--- config.mk ---
export PLATFORM = ihp-sg13g2
export DESIGN_NAME = led_mmio
export DESIGN_NICKNAME = d
export VERILOG_FILES = /design/src/rtl/led_mmio_pkg.sv /design/src/rtl/led_prescaler.sv /design/src/rtl/led_mmio.sv
export SDC_FILE = /design/constraint.sdc
export NUM_CORES = 1
export LEC_CHECK = 0
export BUFFER_PORTS_ARGS = -buffer_cell sg13g2_buf_2
export CAP_MARGIN = 10
export CELL_PAD_IN_SITES_DETAIL_PLACEMENT = 1
export CELL_PAD_IN_SITES_GLOBAL_PLACEMENT = 1
export CORE_MARGIN = 22
export CORE_UTILIZATION = 49
export DETAILED_ROUTE_END_ITERATION = 12
export GPL_TIMING_DRIVEN = 1
export PLACE_DENSITY_LB_ADDON = 0.1
export SLEW_MARGIN = 20
export SYNTH_ARGS = -nofsm -noshare
export SYNTH_HDL_FRONTEND = slang
export SYNTH_SLANG_ARGS = --single-unit
--- constraint.sdc ---
create_clock -name clk -period 5.64 [get_ports clk]
set_input_delay 0.282 -clock clk [delete_from_list [all_inputs] [get_ports clk]]
set_output_delay 0.282 -clock clk [all_outputs]
set_load 0.05 [all_outputs]
--- src/rtl/led_mmio_pkg.sv ---
// Shared definitions for the memory-mapped LED peripheral: register offsets,
// CTRL bit positions and the rotate helper.
package led_mmio_pkg;

  localparam logic [1:0] LED_DATA_OFS = 2'd0;
  localparam logic [1:0] CTRL_OFS     = 2'd1;
  localparam logic [1:0] PERIOD_OFS   = 2'd2;
  localparam logic [1:0] STATUS_OFS   = 2'd3;

  localparam int CTRL_ROT_EN = 0;
  localparam int CTRL_DIR    = 1;

  typedef enum logic {
    ROT_LEFT  = 1'b0,
    ROT_RIGHT = 1'b1
  } rot_dir_t;

  function automatic logic [7:0] rotate8(logic [7:0] v, rot_dir_t dir);
    return (dir == ROT_RIGHT) ? {v[0], v[7:1]} : {v[6:0], v[7]};
  endfunction

endpackage

--- src/rtl/led_prescaler.sv ---
// Rotation prescaler: pulses tick once every max(period,1) enabled cycles.
module led_prescaler #(
  parameter int DIV_WIDTH = 24
) (
  input  logic                 clk,
  input  logic                 reset,
  input  logic                 en,
  input  logic                 clr,
  input  logic [DIV_WIDTH-1:0] period,
  output logic                 tick
);

  logic [DIV_WIDTH-1:0] count_q, count_d;
  logic [DIV_WIDTH-1:0] count_max;

  always_comb begin
    // a programmed period of 0 behaves like 1 (tick every cycle)
    count_max = (period == '0) ? '0 : period - DIV_WIDTH'(1);
    tick      = en && (count_q == count_max);
    count_d   = count_q + DIV_WIDTH'(1);
    if (!en || clr || tick) begin
      count_d = '0;
    end
  end

  always_ff @(posedge clk) begin
    if (reset) begin
      count_q <= '0;
    end else begin
      count_q <= count_d;
    end
  end

endmodule

--- src/rtl/led_mmio.sv ---
// LED peripheral on the core's data port: four-word register window with
// optional hardware rotation of the LED pattern and a rotation counter.
module led_mmio
  import led_mmio_pkg::*;
#(
  parameter logic [31:0]          BASE_ADDR      = 32'hFFFF_FF00,
  parameter int                   DIV_WIDTH      = 24,
  parameter logic [DIV_WIDTH-1:0] DEFAULT_PERIOD = DIV_WIDTH'(50)
) (
  input  logic        clk,
  input  logic        reset,
  input  logic        MemWrite,
  input  logic [31:0] DataAdr,
  input  logic [31:0] WriteData,
  output logic [31:0] ReadData,
  output logic        hit,
  output logic [7:0]  led
);

  logic [7:0]           led_data_q, led_data_d;
  logic [1:0]           ctrl_q, ctrl_d;
  logic [DIV_WIDTH-1:0] period_q, period_d;
  logic [15:0]          rotcnt_q, rotcnt_d;

  logic       wr_en;
  logic [1:0] ofs;
  logic       wr_led, wr_ctrl, wr_period;
  logic       tick;
  logic [31:0] period_rd;
  logic       unused_bits;

  assign hit         = (DataAdr[31:4] == BASE_ADDR[31:4]);
  assign ofs         = DataAdr[3:2];
  assign wr_en       = MemWrite && hit;
  assign wr_led      = wr_en && (ofs == LED_DATA_OFS);
  assign wr_ctrl     = wr_en && (ofs == CTRL_OFS);
  assign wr_period   = wr_en && (ofs == PERIOD_OFS);
  assign unused_bits = ^{DataAdr[1:0], WriteData};

  led_prescaler #(
    .DIV_WIDTH(DIV_WIDTH)
  ) u_prescaler (
    .clk    (clk),
    .reset  (reset),
    .en     (ctrl_q[CTRL_ROT_EN]),
    .clr    (wr_ctrl || wr_period),
    .period (period_q),
    .tick   (tick)
  );

  always_comb begin
    led_data_d = led_data_q;
    ctrl_d     = ctrl_q;
    period_d   = period_q;
    rotcnt_d   = rotcnt_q;

    // a store to LED_DATA in a tick cycle wins and the tick is dropped
    if (wr_led) begin
      led_data_d = WriteData[7:0];
    end else if (tick) begin
      led_data_d = rotate8(led_data_q, rot_dir_t'(ctrl_q[CTRL_DIR]));
      rotcnt_d   = rotcnt_q + 16'd1;
    end

    if (wr_ctrl) begin
      ctrl_d = WriteData[1:0];
    end
    if (wr_period) begin
      period_d = WriteData[DIV_WIDTH-1:0];
    end
  end

  always_ff @(posedge clk) begin
    if (reset) begin
      led_data_q <= '0;
      ctrl_q     <= '0;
      period_q   <= DEFAULT_PERIOD;
      rotcnt_q   <= '0;
    end else begin
      led_data_q <= led_data_d;
      ctrl_q     <= ctrl_d;
      period_q   <= period_d;
      rotcnt_q   <= rotcnt_d;
    end
  end

  always_comb begin
    period_rd                  = '0;
    period_rd[DIV_WIDTH-1:0]   = period_q;
    ReadData                   = '0;
    if (hit) begin
      unique case (ofs)
        LED_DATA_OFS: ReadData = {24'h0, led_data_q};
        CTRL_OFS:     ReadData = {30'h0, ctrl_q};
        PERIOD_OFS:   ReadData = period_rd;
        STATUS_OFS:   ReadData = {16'h0, rotcnt_q};
        default:      ReadData = '0;
      endcase
    end
  end

  assign led = led_data_q;

endmodule

; Word level (Yosys, flattened, before mapping)
; Index checks and enable logic that the tools add are counted.
[op_classes]
add_sub_neg = 3
multipliers = 0
div = 0
n_lt_le_gt_ge = 0
eq_ne = 5
shifts = 0
muxes = 6
bitwise = 1
n_reduce_logical = 14
[ops]
columns = operator, count
row1 = $pmux W32 S4, 1
row2 = $mux W32, 1
row3 = $eq A28 B28 Y1 const B, 1
row4 = $add A24 B1 Y24 const B, 1
row5 = $eq A24 B24 Y1, 1
row6 = $logic_not A24 Y1, 1
row7 = $mux W24, 1
row8 = $mux W8, 3
row9 = $sub A24 B1 Y24 const B, 1
row10 = $add A16 B1 Y16 const B, 1
row11 = $logic_and A1 B1 Y1, 5
row12 = $eq A2 B2 Y1 const B, 2
row13 = $logic_or A1 B1 Y1, 3
row14 = $eq A2 B1 Y1 const B, 1
row15 = $logic_not A2 Y1, 1
row16 = $reduce_and A2 Y1, 1
row17 = $reduce_bool A2 Y1, 1
row18 = $reduce_or A2 Y1, 1
row19 = $logic_not A1 Y1, 1
row20 = $not A1 Y1, 1
[word_totals]
regBits = 74
latch_bits = 0
mem_bits_rw = 0
rom_bits = 0
output_inout_bits = 41
word_cells = 34
mem_count = 0

; Logic depth before layout (Yosys ltp)
; Gate-level depths: netlist of run 1.
[depth]
ltp_word = 7
ltp_mapped = 15

; Hierarchy
; From an unflattened synthesis of run 1, not the netlist that was laid out.
[unflattened]
cells_unflattened = 715
hier_area_um2 = 10337.9
[modules_own_cells]
columns = mod, n_inst, cells_each, area_per_inst_um2, seq_area_each_um2
row1 = led_mmio, 1, 383, 5773.2, 2449.4
row2 = led_prescaler, 1, 332, 4564.7, 1175.7

; Least setup slack after synthesis of run 1
; Ideal clock, no wire load.
[synth_path]
kind = input to output
startpoint = in DataAdr[13]
endpoint = out ReadData[16]
arrival_ps = 1846
required_ps = 5358
setup_slack_ps = 3512
stages = 8
path_buffers = 2
cell_sequence = nand4_1 or4_1 or3_1 buf_1 inv_1 nand2_1 buf_1 nor3_1
[synth_via]
elab_chain_len = 2
[synth_rtl]
columns = element, line
row1 = start: declaration, led_mmio.sv:13  ; input logic [31:0] DataAdr,
row2 = $eq A28 B28 Y1, led_mmio.sv:32  ; assign hit = (DataAdr[31:4] == BASE_ADDR[31:4]);
row3 = named net hit, led_mmio.sv:16  ; output logic hit,
row4 = $mux W32, led_mmio.sv:91  ; if (hit) begin
row5 = end: declaration, led_mmio.sv:15  ; output logic [31:0] ReadData,
; The timed path passes the listed nets, and every way through them passes these cells.

; Final worst setup path of run 1
[layout_path]
startpoint = reg period_q[1]
endpoint = reg u_prescaler.count_q[21]
[layout_via]
elab_chain_len = 6
[layout_rtl]
columns = element, line
row1 = start: declaration, led_mmio.sv:22  ; logic [DIV_WIDTH-1:0] period_q, period_d;
row2 = start signal: assignment, led_mmio.sv:82  ; period_q <= period_d;
row3 = $sub A24 B1 Y24 or $logic_not A24 Y1 (tied branches), led_prescaler.sv:18  ; count_max = (period == '0) ? '0 : period - DIV_WIDTH'(1);
row4 = $mux W24 *, led_prescaler.sv:18
row5 = $eq A24 B24 Y1 *, led_prescaler.sv:19  ; tick = en && (count_q == count_max);
row6 = $logic_and A1 B1 Y1 *, led_prescaler.sv:19
row7 = $logic_or A1 B1 Y1 *, led_prescaler.sv:21  ; if (!en || clr || tick) begin
row8 = $reduce_or A2 Y1 (no source line) *, --
row9 = end signal: assignment, led_prescaler.sv:30  ; count_q <= count_d;
row10 = end: declaration, led_prescaler.sv:13  ; logic [DIV_WIDTH-1:0] count_q, count_d;
; Mark *: on every way between the ends. The rest lies on a longest branch, timed or not.
; A chain may end at the register's enable or synchronous reset.

==> run_results.csv, run 1 <==
group,metric,value,unit
critical_path,critical_path_class,"flop to flop",
synth,syn_inst,720,
critical_path,crit_required,5.81,ns
sta,post-route-min-period,3.34,ns
layout,fin_nets,940,
clock_network,cts_inserted_buffers,17,
sta,skew,0.00575,ns
clock_network,cts.clk_slew.worst_paths,0.03,ns
clock_network,cts_buffer_depth,2,
layout,drive_gt1_share,16.4,%
floorplanning,initial_core_util,49.9,%
global_route,grtUsageTotal,8.98,%
clock_network,cts_hold_buf,0,
global_route,grt_pass1_wl,37400,um
layout,multiInputGateArea,5710,um^2
flow_run,max-cap-violations,0,
route,first_iter_violations,272,
clock_network,htreeDepth,4,
sta,fin_hold_ws,0.140,ns
layout,final_cell_count_no_fill,877,
critical_path,end_kind,"flop",
sta,tns,0,ns
layout,antenna_cells,0,
floorplanning,die-height,190,um
layout,area_delta_synth_final,14.5,%
place,dpl_cell_area,11200,um^2
status,violations,"max-fanout violations",
min_path,hold_depth,2,
synth,ys_seq_area_share,34.6,%
route,wl_per_cell,27.4,um
route,antenna_left,0,
sta,slew_viol_final,0,
clock_network,cts_num_sinks,74,
critical_path,critPathSlowestCell,"nand4_1",
sta,setup_violations,0,
clock_network,cts_setup_buffers,0,
floorplanning,die_x,190,um
sta,drv_fanout,1,
power,power_density,114,nW/um^2
place,io_buffer_count,89,
place,routabilityCongestion,0.574,
power,p_total,0.00136,W
sta,tightest_slew,0.618,ns
status,status,"finished with violations",
synth,synth_cell_types,39,
critical_path,path_common_cell,"buf_1",
synth,yosys_warnings,1,
synth,syn_area,10500,um^2
critical_path,critPathMaxFanout,8,
global_route,antenna_found_initial,0,
sta,rsz0062_at_grt,"no",
synth,avgSynthCellArea,14.5,um^2
critical_path,r2r_cells,12,
critical_path,cpPeakStageDelay,0.45,ns
clock_network,clock-root-buffer,"buf_8",
route,vias_per_cell,5.98,
clock_network,cts_tree,"done",
sta,timing.final.crit_share,59.3,%
floorplanning,die-area,36100,um^2
route,wl,24100,um
floorplanning,taps,0,
global_route,grt_pass1_vias,5452,
critical_path,crit_cells,12,
layout,design_area,12000,um^2
sta,fmax,299,MHz
critical_path,r2r_setup_slack,2.30,ns
floorplanning,placementRows,38,
critical_path,critPathTopFamily,"simple AND/OR/NAND/NOR gates",
power,vdd_drop_max,1930,uV
critical_path,cp-start-kind,"flop",
power,p_leak,526,nW
layout,seq_area,3630,um^2
place,dp_hpwl,19500,um
clock_network,clkLatencyLatePin,0.30,ns
global_route,grt_max_degree,17,
floorplanning,io_pins,108,
global_route,gr-total-overflow,0,
floorplanning,core,21000,um^2
critical_path,crit_chain,"or4_1 > nor4_2 > buf_1 > nand3_1 > o21ai_1 > nand3_1 > nor4_2 > nand4_1 > nand4_1 > buf_1 > buf_1 > nor2_2",
synth,ys_ff_latch,74,
route,first_pass_iters,4,
route,vias,5247,
min_path,hp-class,"input port to flop",
sta,relSlewSlack,75.4,%
layout,nFillCells,1491,
critical_path,worst_ep_arrival_time,3.52,ns
clock_network,post_cts_resized,0,
route,drc,0,
place,dpl.cell_count,854,
sta,hold_viol,0,
critical_path,critPathBufInv,3,
synthesized netlist by cell type:
| library cell | number | share of area (%) |
|---|---|---|
| nand2_1 | 87 | 6.0 |
| dfrbpq_1 | 74 | 35 |
| buf_1 | 49 | 3.4 |
| nor2_1 | 48 | 3.3 |
| a21oi_1 | 44 | 3.8 |
| nand3_1 | 40 | 3.5 |
| mux2_1 | 39 | 6.8 |
| o21ai_1 | 36 | 3.1 |
| nand4_1 | 26 | 2.7 |
| nor2b_1 | 26 | 2.3 |
| and2_1 | 25 | 2.2 |
| xnor2_1 | 24 | 3.3 |
| nor2_2 | 23 | 2.4 |
| inv_1 | 22 | 1.1 |
| nor3_1 | 16 | 1.4 |
| a22oi_1 | 13 | 1.3 |
| xor2_1 | 11 | 1.5 |
| and3_1 | 10 | 1.2 |
| buf_8 | 10 | 2.3 |
| buf_2 | 9 | 0.78 |
| buf_4 | 9 | 1.2 |
| or3_1 | 9 | 1.1 |
| or4_1 | 9 | 1.2 |
| nand2b_1 | 8 | 0.69 |
| a221oi_1 | 7 | 0.97 |
| nor4_1 | 7 | 0.73 |
| nor4_2 | 7 | 1.5 |
| or2_1 | 6 | 0.52 |
| nor3_2 | 5 | 0.78 |
| buf_16 | 4 | 1.7 |
| nand3b_1 | 4 | 0.49 |
| a21o_1 | 3 | 0.36 |
| and4_1 | 3 | 0.42 |
| mux4_1 | 2 | 0.73 |
| inv_2 | 1 | 0.069 |
| nand2_2 | 1 | 0.10 |
| or3_2 | 1 | 0.14 |
| tiehi | 1 | 0.069 |
| tielo | 1 | 0.069 |
per-layer routing:
metal   global-route usage, %  wire length [um]  vias up
Metal1                      -                 -     2733
Metal2                   23.4             13200     2412
Metal3                   13.7             10300      100
Metal5                      0                 2        -
Metal4                 0.0125               495        2
worst paths after layout:
path	start	endpoint
worst max register to register	period_q[1]$_SDFFE_PP1P_	u_prescaler.count_q[21]$_SDFF_PP0_
worst min-delay path	reset	period_q[6]$_SDFFE_PP0P_
worst max-delay path	period_q[1]$_SDFFE_PP1P_	u_prescaler.count_q[21]$_SDFF_PP0_
worst min register to register	period_q[19]$_SDFFE_PP0P_	period_q[19]$_SDFFE_PP0P_
area by class of cell:
type                       instances  area share [%]
multi-input combinational        540            47.7
sequential                        74            30.3
timing repair buffer             135            9.52
clock buffer                      17            6.25
tie                               82            4.97
inverter                          23            1.06
clock inverter                     6           0.273
worst register-to-register path, stage by stage, from the launching register on:
cell and delay [ns]:
dfrbpq_1 0.25, or4_1 0.32, nor4_2 0.33, buf_1 0.22, nand3_1 0.18, o21ai_1 0.14, nand3_1 0.14, nor4_2 0.18
nand4_1 0.45, nand4_1 0.41, buf_1 0.25, buf_1 0.27, nor2_2 0.08
layout by cell type, fill, tap and decap left out, types with 23 or more instances in the layout:
| master | n |
|---|---|
| buf_2 | 89 |
| nand2_1 | 87 |
| dfrbpq_1 | 74 |
| tiehi | 74 |
| nor2_1 | 48 |
| buf_1 | 46 |
| a21oi_1 | 44 |
| nand3_1 | 40 |
| mux2_1 | 39 |
| o21ai_1 | 36 |
| inv_1 | 28 |
| nand4_1 | 26 |
| nor2b_1 | 26 |
| and2_1 | 25 |
| xnor2_1 | 24 |
| nor2_2 | 23 |
state kept, by name, indices dropped and copies added (netlist names):
signal,count
led,8
u_prescaler.count_q,24
period_q,24
ctrl_q,2
rotcnt_q,16
logic make-up (layout without fill, tap and decap cells):
group	count (synthesis)	after routing	share of synthesized area, %
buffers and inverters	104	181	10.6
muxes	41	41	7.49
and+or+nand+nor	361	361	32.6
AOI/OAI and AO/OA	103	103	9.62
xor gates and xnor gates	35	35	4.86
other	2	82	0.139
DFF	74	74	34.6
through the flow:
step	utilization, %	setup slack, ns
6_report	57.2	2.30
5_1_grt	57.2	2.02
4_1_cts	57.2	2.28
3_5_place_dp	53.4	2.29
3_3_place_gp	53.4	2.46
2_1_floorplan	-	3.51
power by group:
group | switching, W | internal (W)
Sequential | 0.000000000000166 | 0.000707
Clock | 0.000183 | 0.000427
Combinational | 0.0000266 | 0.0000156
Note: power is estimated with default switching activity, not from simulation.
==> run 2: changes to the inputs <==
--- a/config.mk
+++ b/config.mk
@@ -10,7 +10,7 @@
 export CELL_PAD_IN_SITES_DETAIL_PLACEMENT = 1
 export CELL_PAD_IN_SITES_GLOBAL_PLACEMENT = 1
 export CORE_MARGIN = 22
-export CORE_UTILIZATION = 49
+export CORE_UTILIZATION = 41
 export DETAILED_ROUTE_END_ITERATION = 12
 export GPL_TIMING_DRIVEN = 1
 export PLACE_DENSITY_LB_ADDON = 0.1
==> constraint.sdc (replaced) <==
create_clock -name clk -period 2.8 [get_ports clk]
set_input_delay 0.14 -clock clk [delete_from_list [all_inputs] [get_ports clk]]
set_output_delay 0.14 -clock clk [all_outputs]
set_load 0.05 [all_outputs]
==> run_results.csv, run 2 (synthesis gave the netlist of run 1 again) <==
group,metric,value,unit
global_route,grt_pass1_vias,5565,
layout,drive_gt1_share,16.8,%
clock_network,clock-root-buffer,"buf_8",
power,power_density,225,nW/um^2
sta,setup_ws,0.323,ns
route,first_pass_iters,4,
critical_path,crit_required,2.97,ns
route,first_iter_violations,269,
critical_path,critPathTopFamily,"simple AND/OR/NAND/NOR gates",
place,dpl_cell_area,11300,um^2
clock_network,post_cts_resized,0,
place,dp_slack,0.227,ns
route,vias_per_cell,5.91,
critical_path,cpPeakStageDelay,0.30,ns
layout,top_regs,"period_q: 24 flops, u_prescaler.count_q: 24 flops, rotcnt_q: 16 flops",
clock_network,cts.clk_slew.worst_paths,0.03,ns
critical_path,critPathBufInv,4,
clock_network,htreeDepth,4,
sta,skew,0.0142,ns
route,wl_per_cell,28.6,um
layout,design_area,12200,um^2
sta,rsz0062_at_grt,"no",
sta,hold_viol,0,
power,p_leak,789,nW
sta,timing.final.crit_share,88.5,%
critical_path,critical_path_class,"flop to flop",
global_route,grtUsageTotal,8.41,%
min_path,hp-class,"input port to flop",
route,drc,0,
critical_path,crit_chain,"or4_1 > nor4_2 > buf_2 > nand2_1 > a221oi_1 > and3_1 > nor3_1 > nand4_1 > buf_4 > nand4_1 > buf_8 > buf_8 > nor2_2",
route,antenna_left,0,
clock_network,cts_tree,"done",
layout,area_delta_synth_final,17.0,%
place,routabilityCongestion,0.619,
sta,fmax,404,MHz
power,vdd_drop_max,5500,uV
route,vias,5277,
layout,layout_commonest_cell,"buf_2",
critical_path,worst_ep_arrival_time,2.65,ns
clock_network,cts_num_sinks,74,
critical_path,end_kind,"flop",
floorplanning,die_x,204,um
sta,tns,0,ns
floorplanning,die-height,204,um
global_route,grt_max_degree,17,
layout,fin_nets,956,
floorplanning,die-area,41500,um^2
critical_path,critPathMaxFanout,8,
critical_path,critPathSlowestCell,"nor4_2",
sta,slew_viol_final,0,
flow_run,max-cap-violations,0,
sta,drv_fanout,1,
place,io_buffer_count,89,
layout,final_cell_count_no_fill,893,
status,status,"finished with violations",
layout,finish.utilization,48.4,%
sta,post-route-min-period,2.48,ns
place,dp_hpwl,20800,um
floorplanning,core,25300,um^2
global_route,gr-total-overflow,0,
global_route,antenna_found_initial,0,
sta,tightest_slew,0.337,ns
global_route,grt_pass1_wl,39700,um
sta,setup_violations,0,
floorplanning,initial_core_util,41.4,%
critical_path,cp-start-kind,"flop",
clock_network,cts_inserted_buffers,17,
status,violations,"max-fanout violations",
layout,antenna_cells,0,
sta,relSlewSlack,86.6,%
floorplanning,io_pins,108,
layout,final_cell_mix,"buf_2 (90), nand2_1 (87), dfrbpq_1 (74), tiehi (74)",
clock_network,clkLatencyLatePin,0.31,ns
floorplanning,placementRows,42,
place,dpl.cell_count,861,
clock_network,cts_buffer_depth,2,
floorplanning,taps,0,
route,wl,25600,um
[run 2: changes by cell type in the layout (fill, tap and decap cells not counted), sizes merged]
cell and change:
dlygate4sd3 +8, buf +8
[run 2: through the flow]
step	power (W)	hold slack, ns
finish	0.00276	0.0172
global route	0.00284	0.00159
CTS	0.00278	0.00127
detailed placement	0.00152	0.321
global placement	0.00152	0.316
floorplan	0.00149	0.245
[run 2: power by group]
group | switching (W) | internal [W] | total (W)
logic | 0.0000550 | 0.0000374 | 0.0000924
clock network | 0.000378 | 0.000861 | 0.00124
registers | 0.000000000000355 | 0.00142 | 0.00142
[run 2: layer usage]
metal	routed length [um]	track usage [%]
Metal4	644	0.0533
Metal5	0	0
Metal2	13900	21.6
Metal3	11000	13.0
[run 2: final cells by class]
cell class                 count  area [um^2]
clock buffer                  17          749
sequential                    74         3630
multi-input combinational    540         5710
timing repair buffer         151         1400
fill                        1818        13100
inverter                      23          127
tie                           82          595
clock inverter                 6         32.7
[run 2: worst reg2reg max path: stages (launching register included)]
cell	delay, ns
dfrbpq_1	0.25
or4_1	0.26
nor4_2	0.30
buf_2	0.20
nand2_1	0.18
a221oi_1	0.17
and3_1	0.20
nor3_1	0.06
nand4_1	0.05
buf_4	0.11
nand4_1	0.25
buf_8	0.18
buf_8	0.10
nor2_2	0.05
[run 2: timing repair]
item | in CTS | in global routing
endpoints found under the setup margin | 0 | 7
setup buffers | 0 | 1
hold buffers | 7 | 1
hold endpoints to repair | 7 | 1
[run 2: worst paths after layout]
path / startpoint / to / slack (ns) / cells past startpoint
setup / recovery: period_q[1]$_SDFFE_PP1P_ / u_prescaler.count_q[19]$_SDFF_PP0_ / 0.32 / 13
hold / removal: WriteData[18] / period_q[18]$_SDFFE_PP0P_ / 0.02 / 3
hold reg to reg: period_q[19]$_SDFFE_PP0P_ / period_q[19]$_SDFFE_PP0P_ / 0.34 / 2
setup reg to reg: period_q[1]$_SDFFE_PP1P_ / u_prescaler.count_q[19]$_SDFF_PP0_ / 0.32 / 13
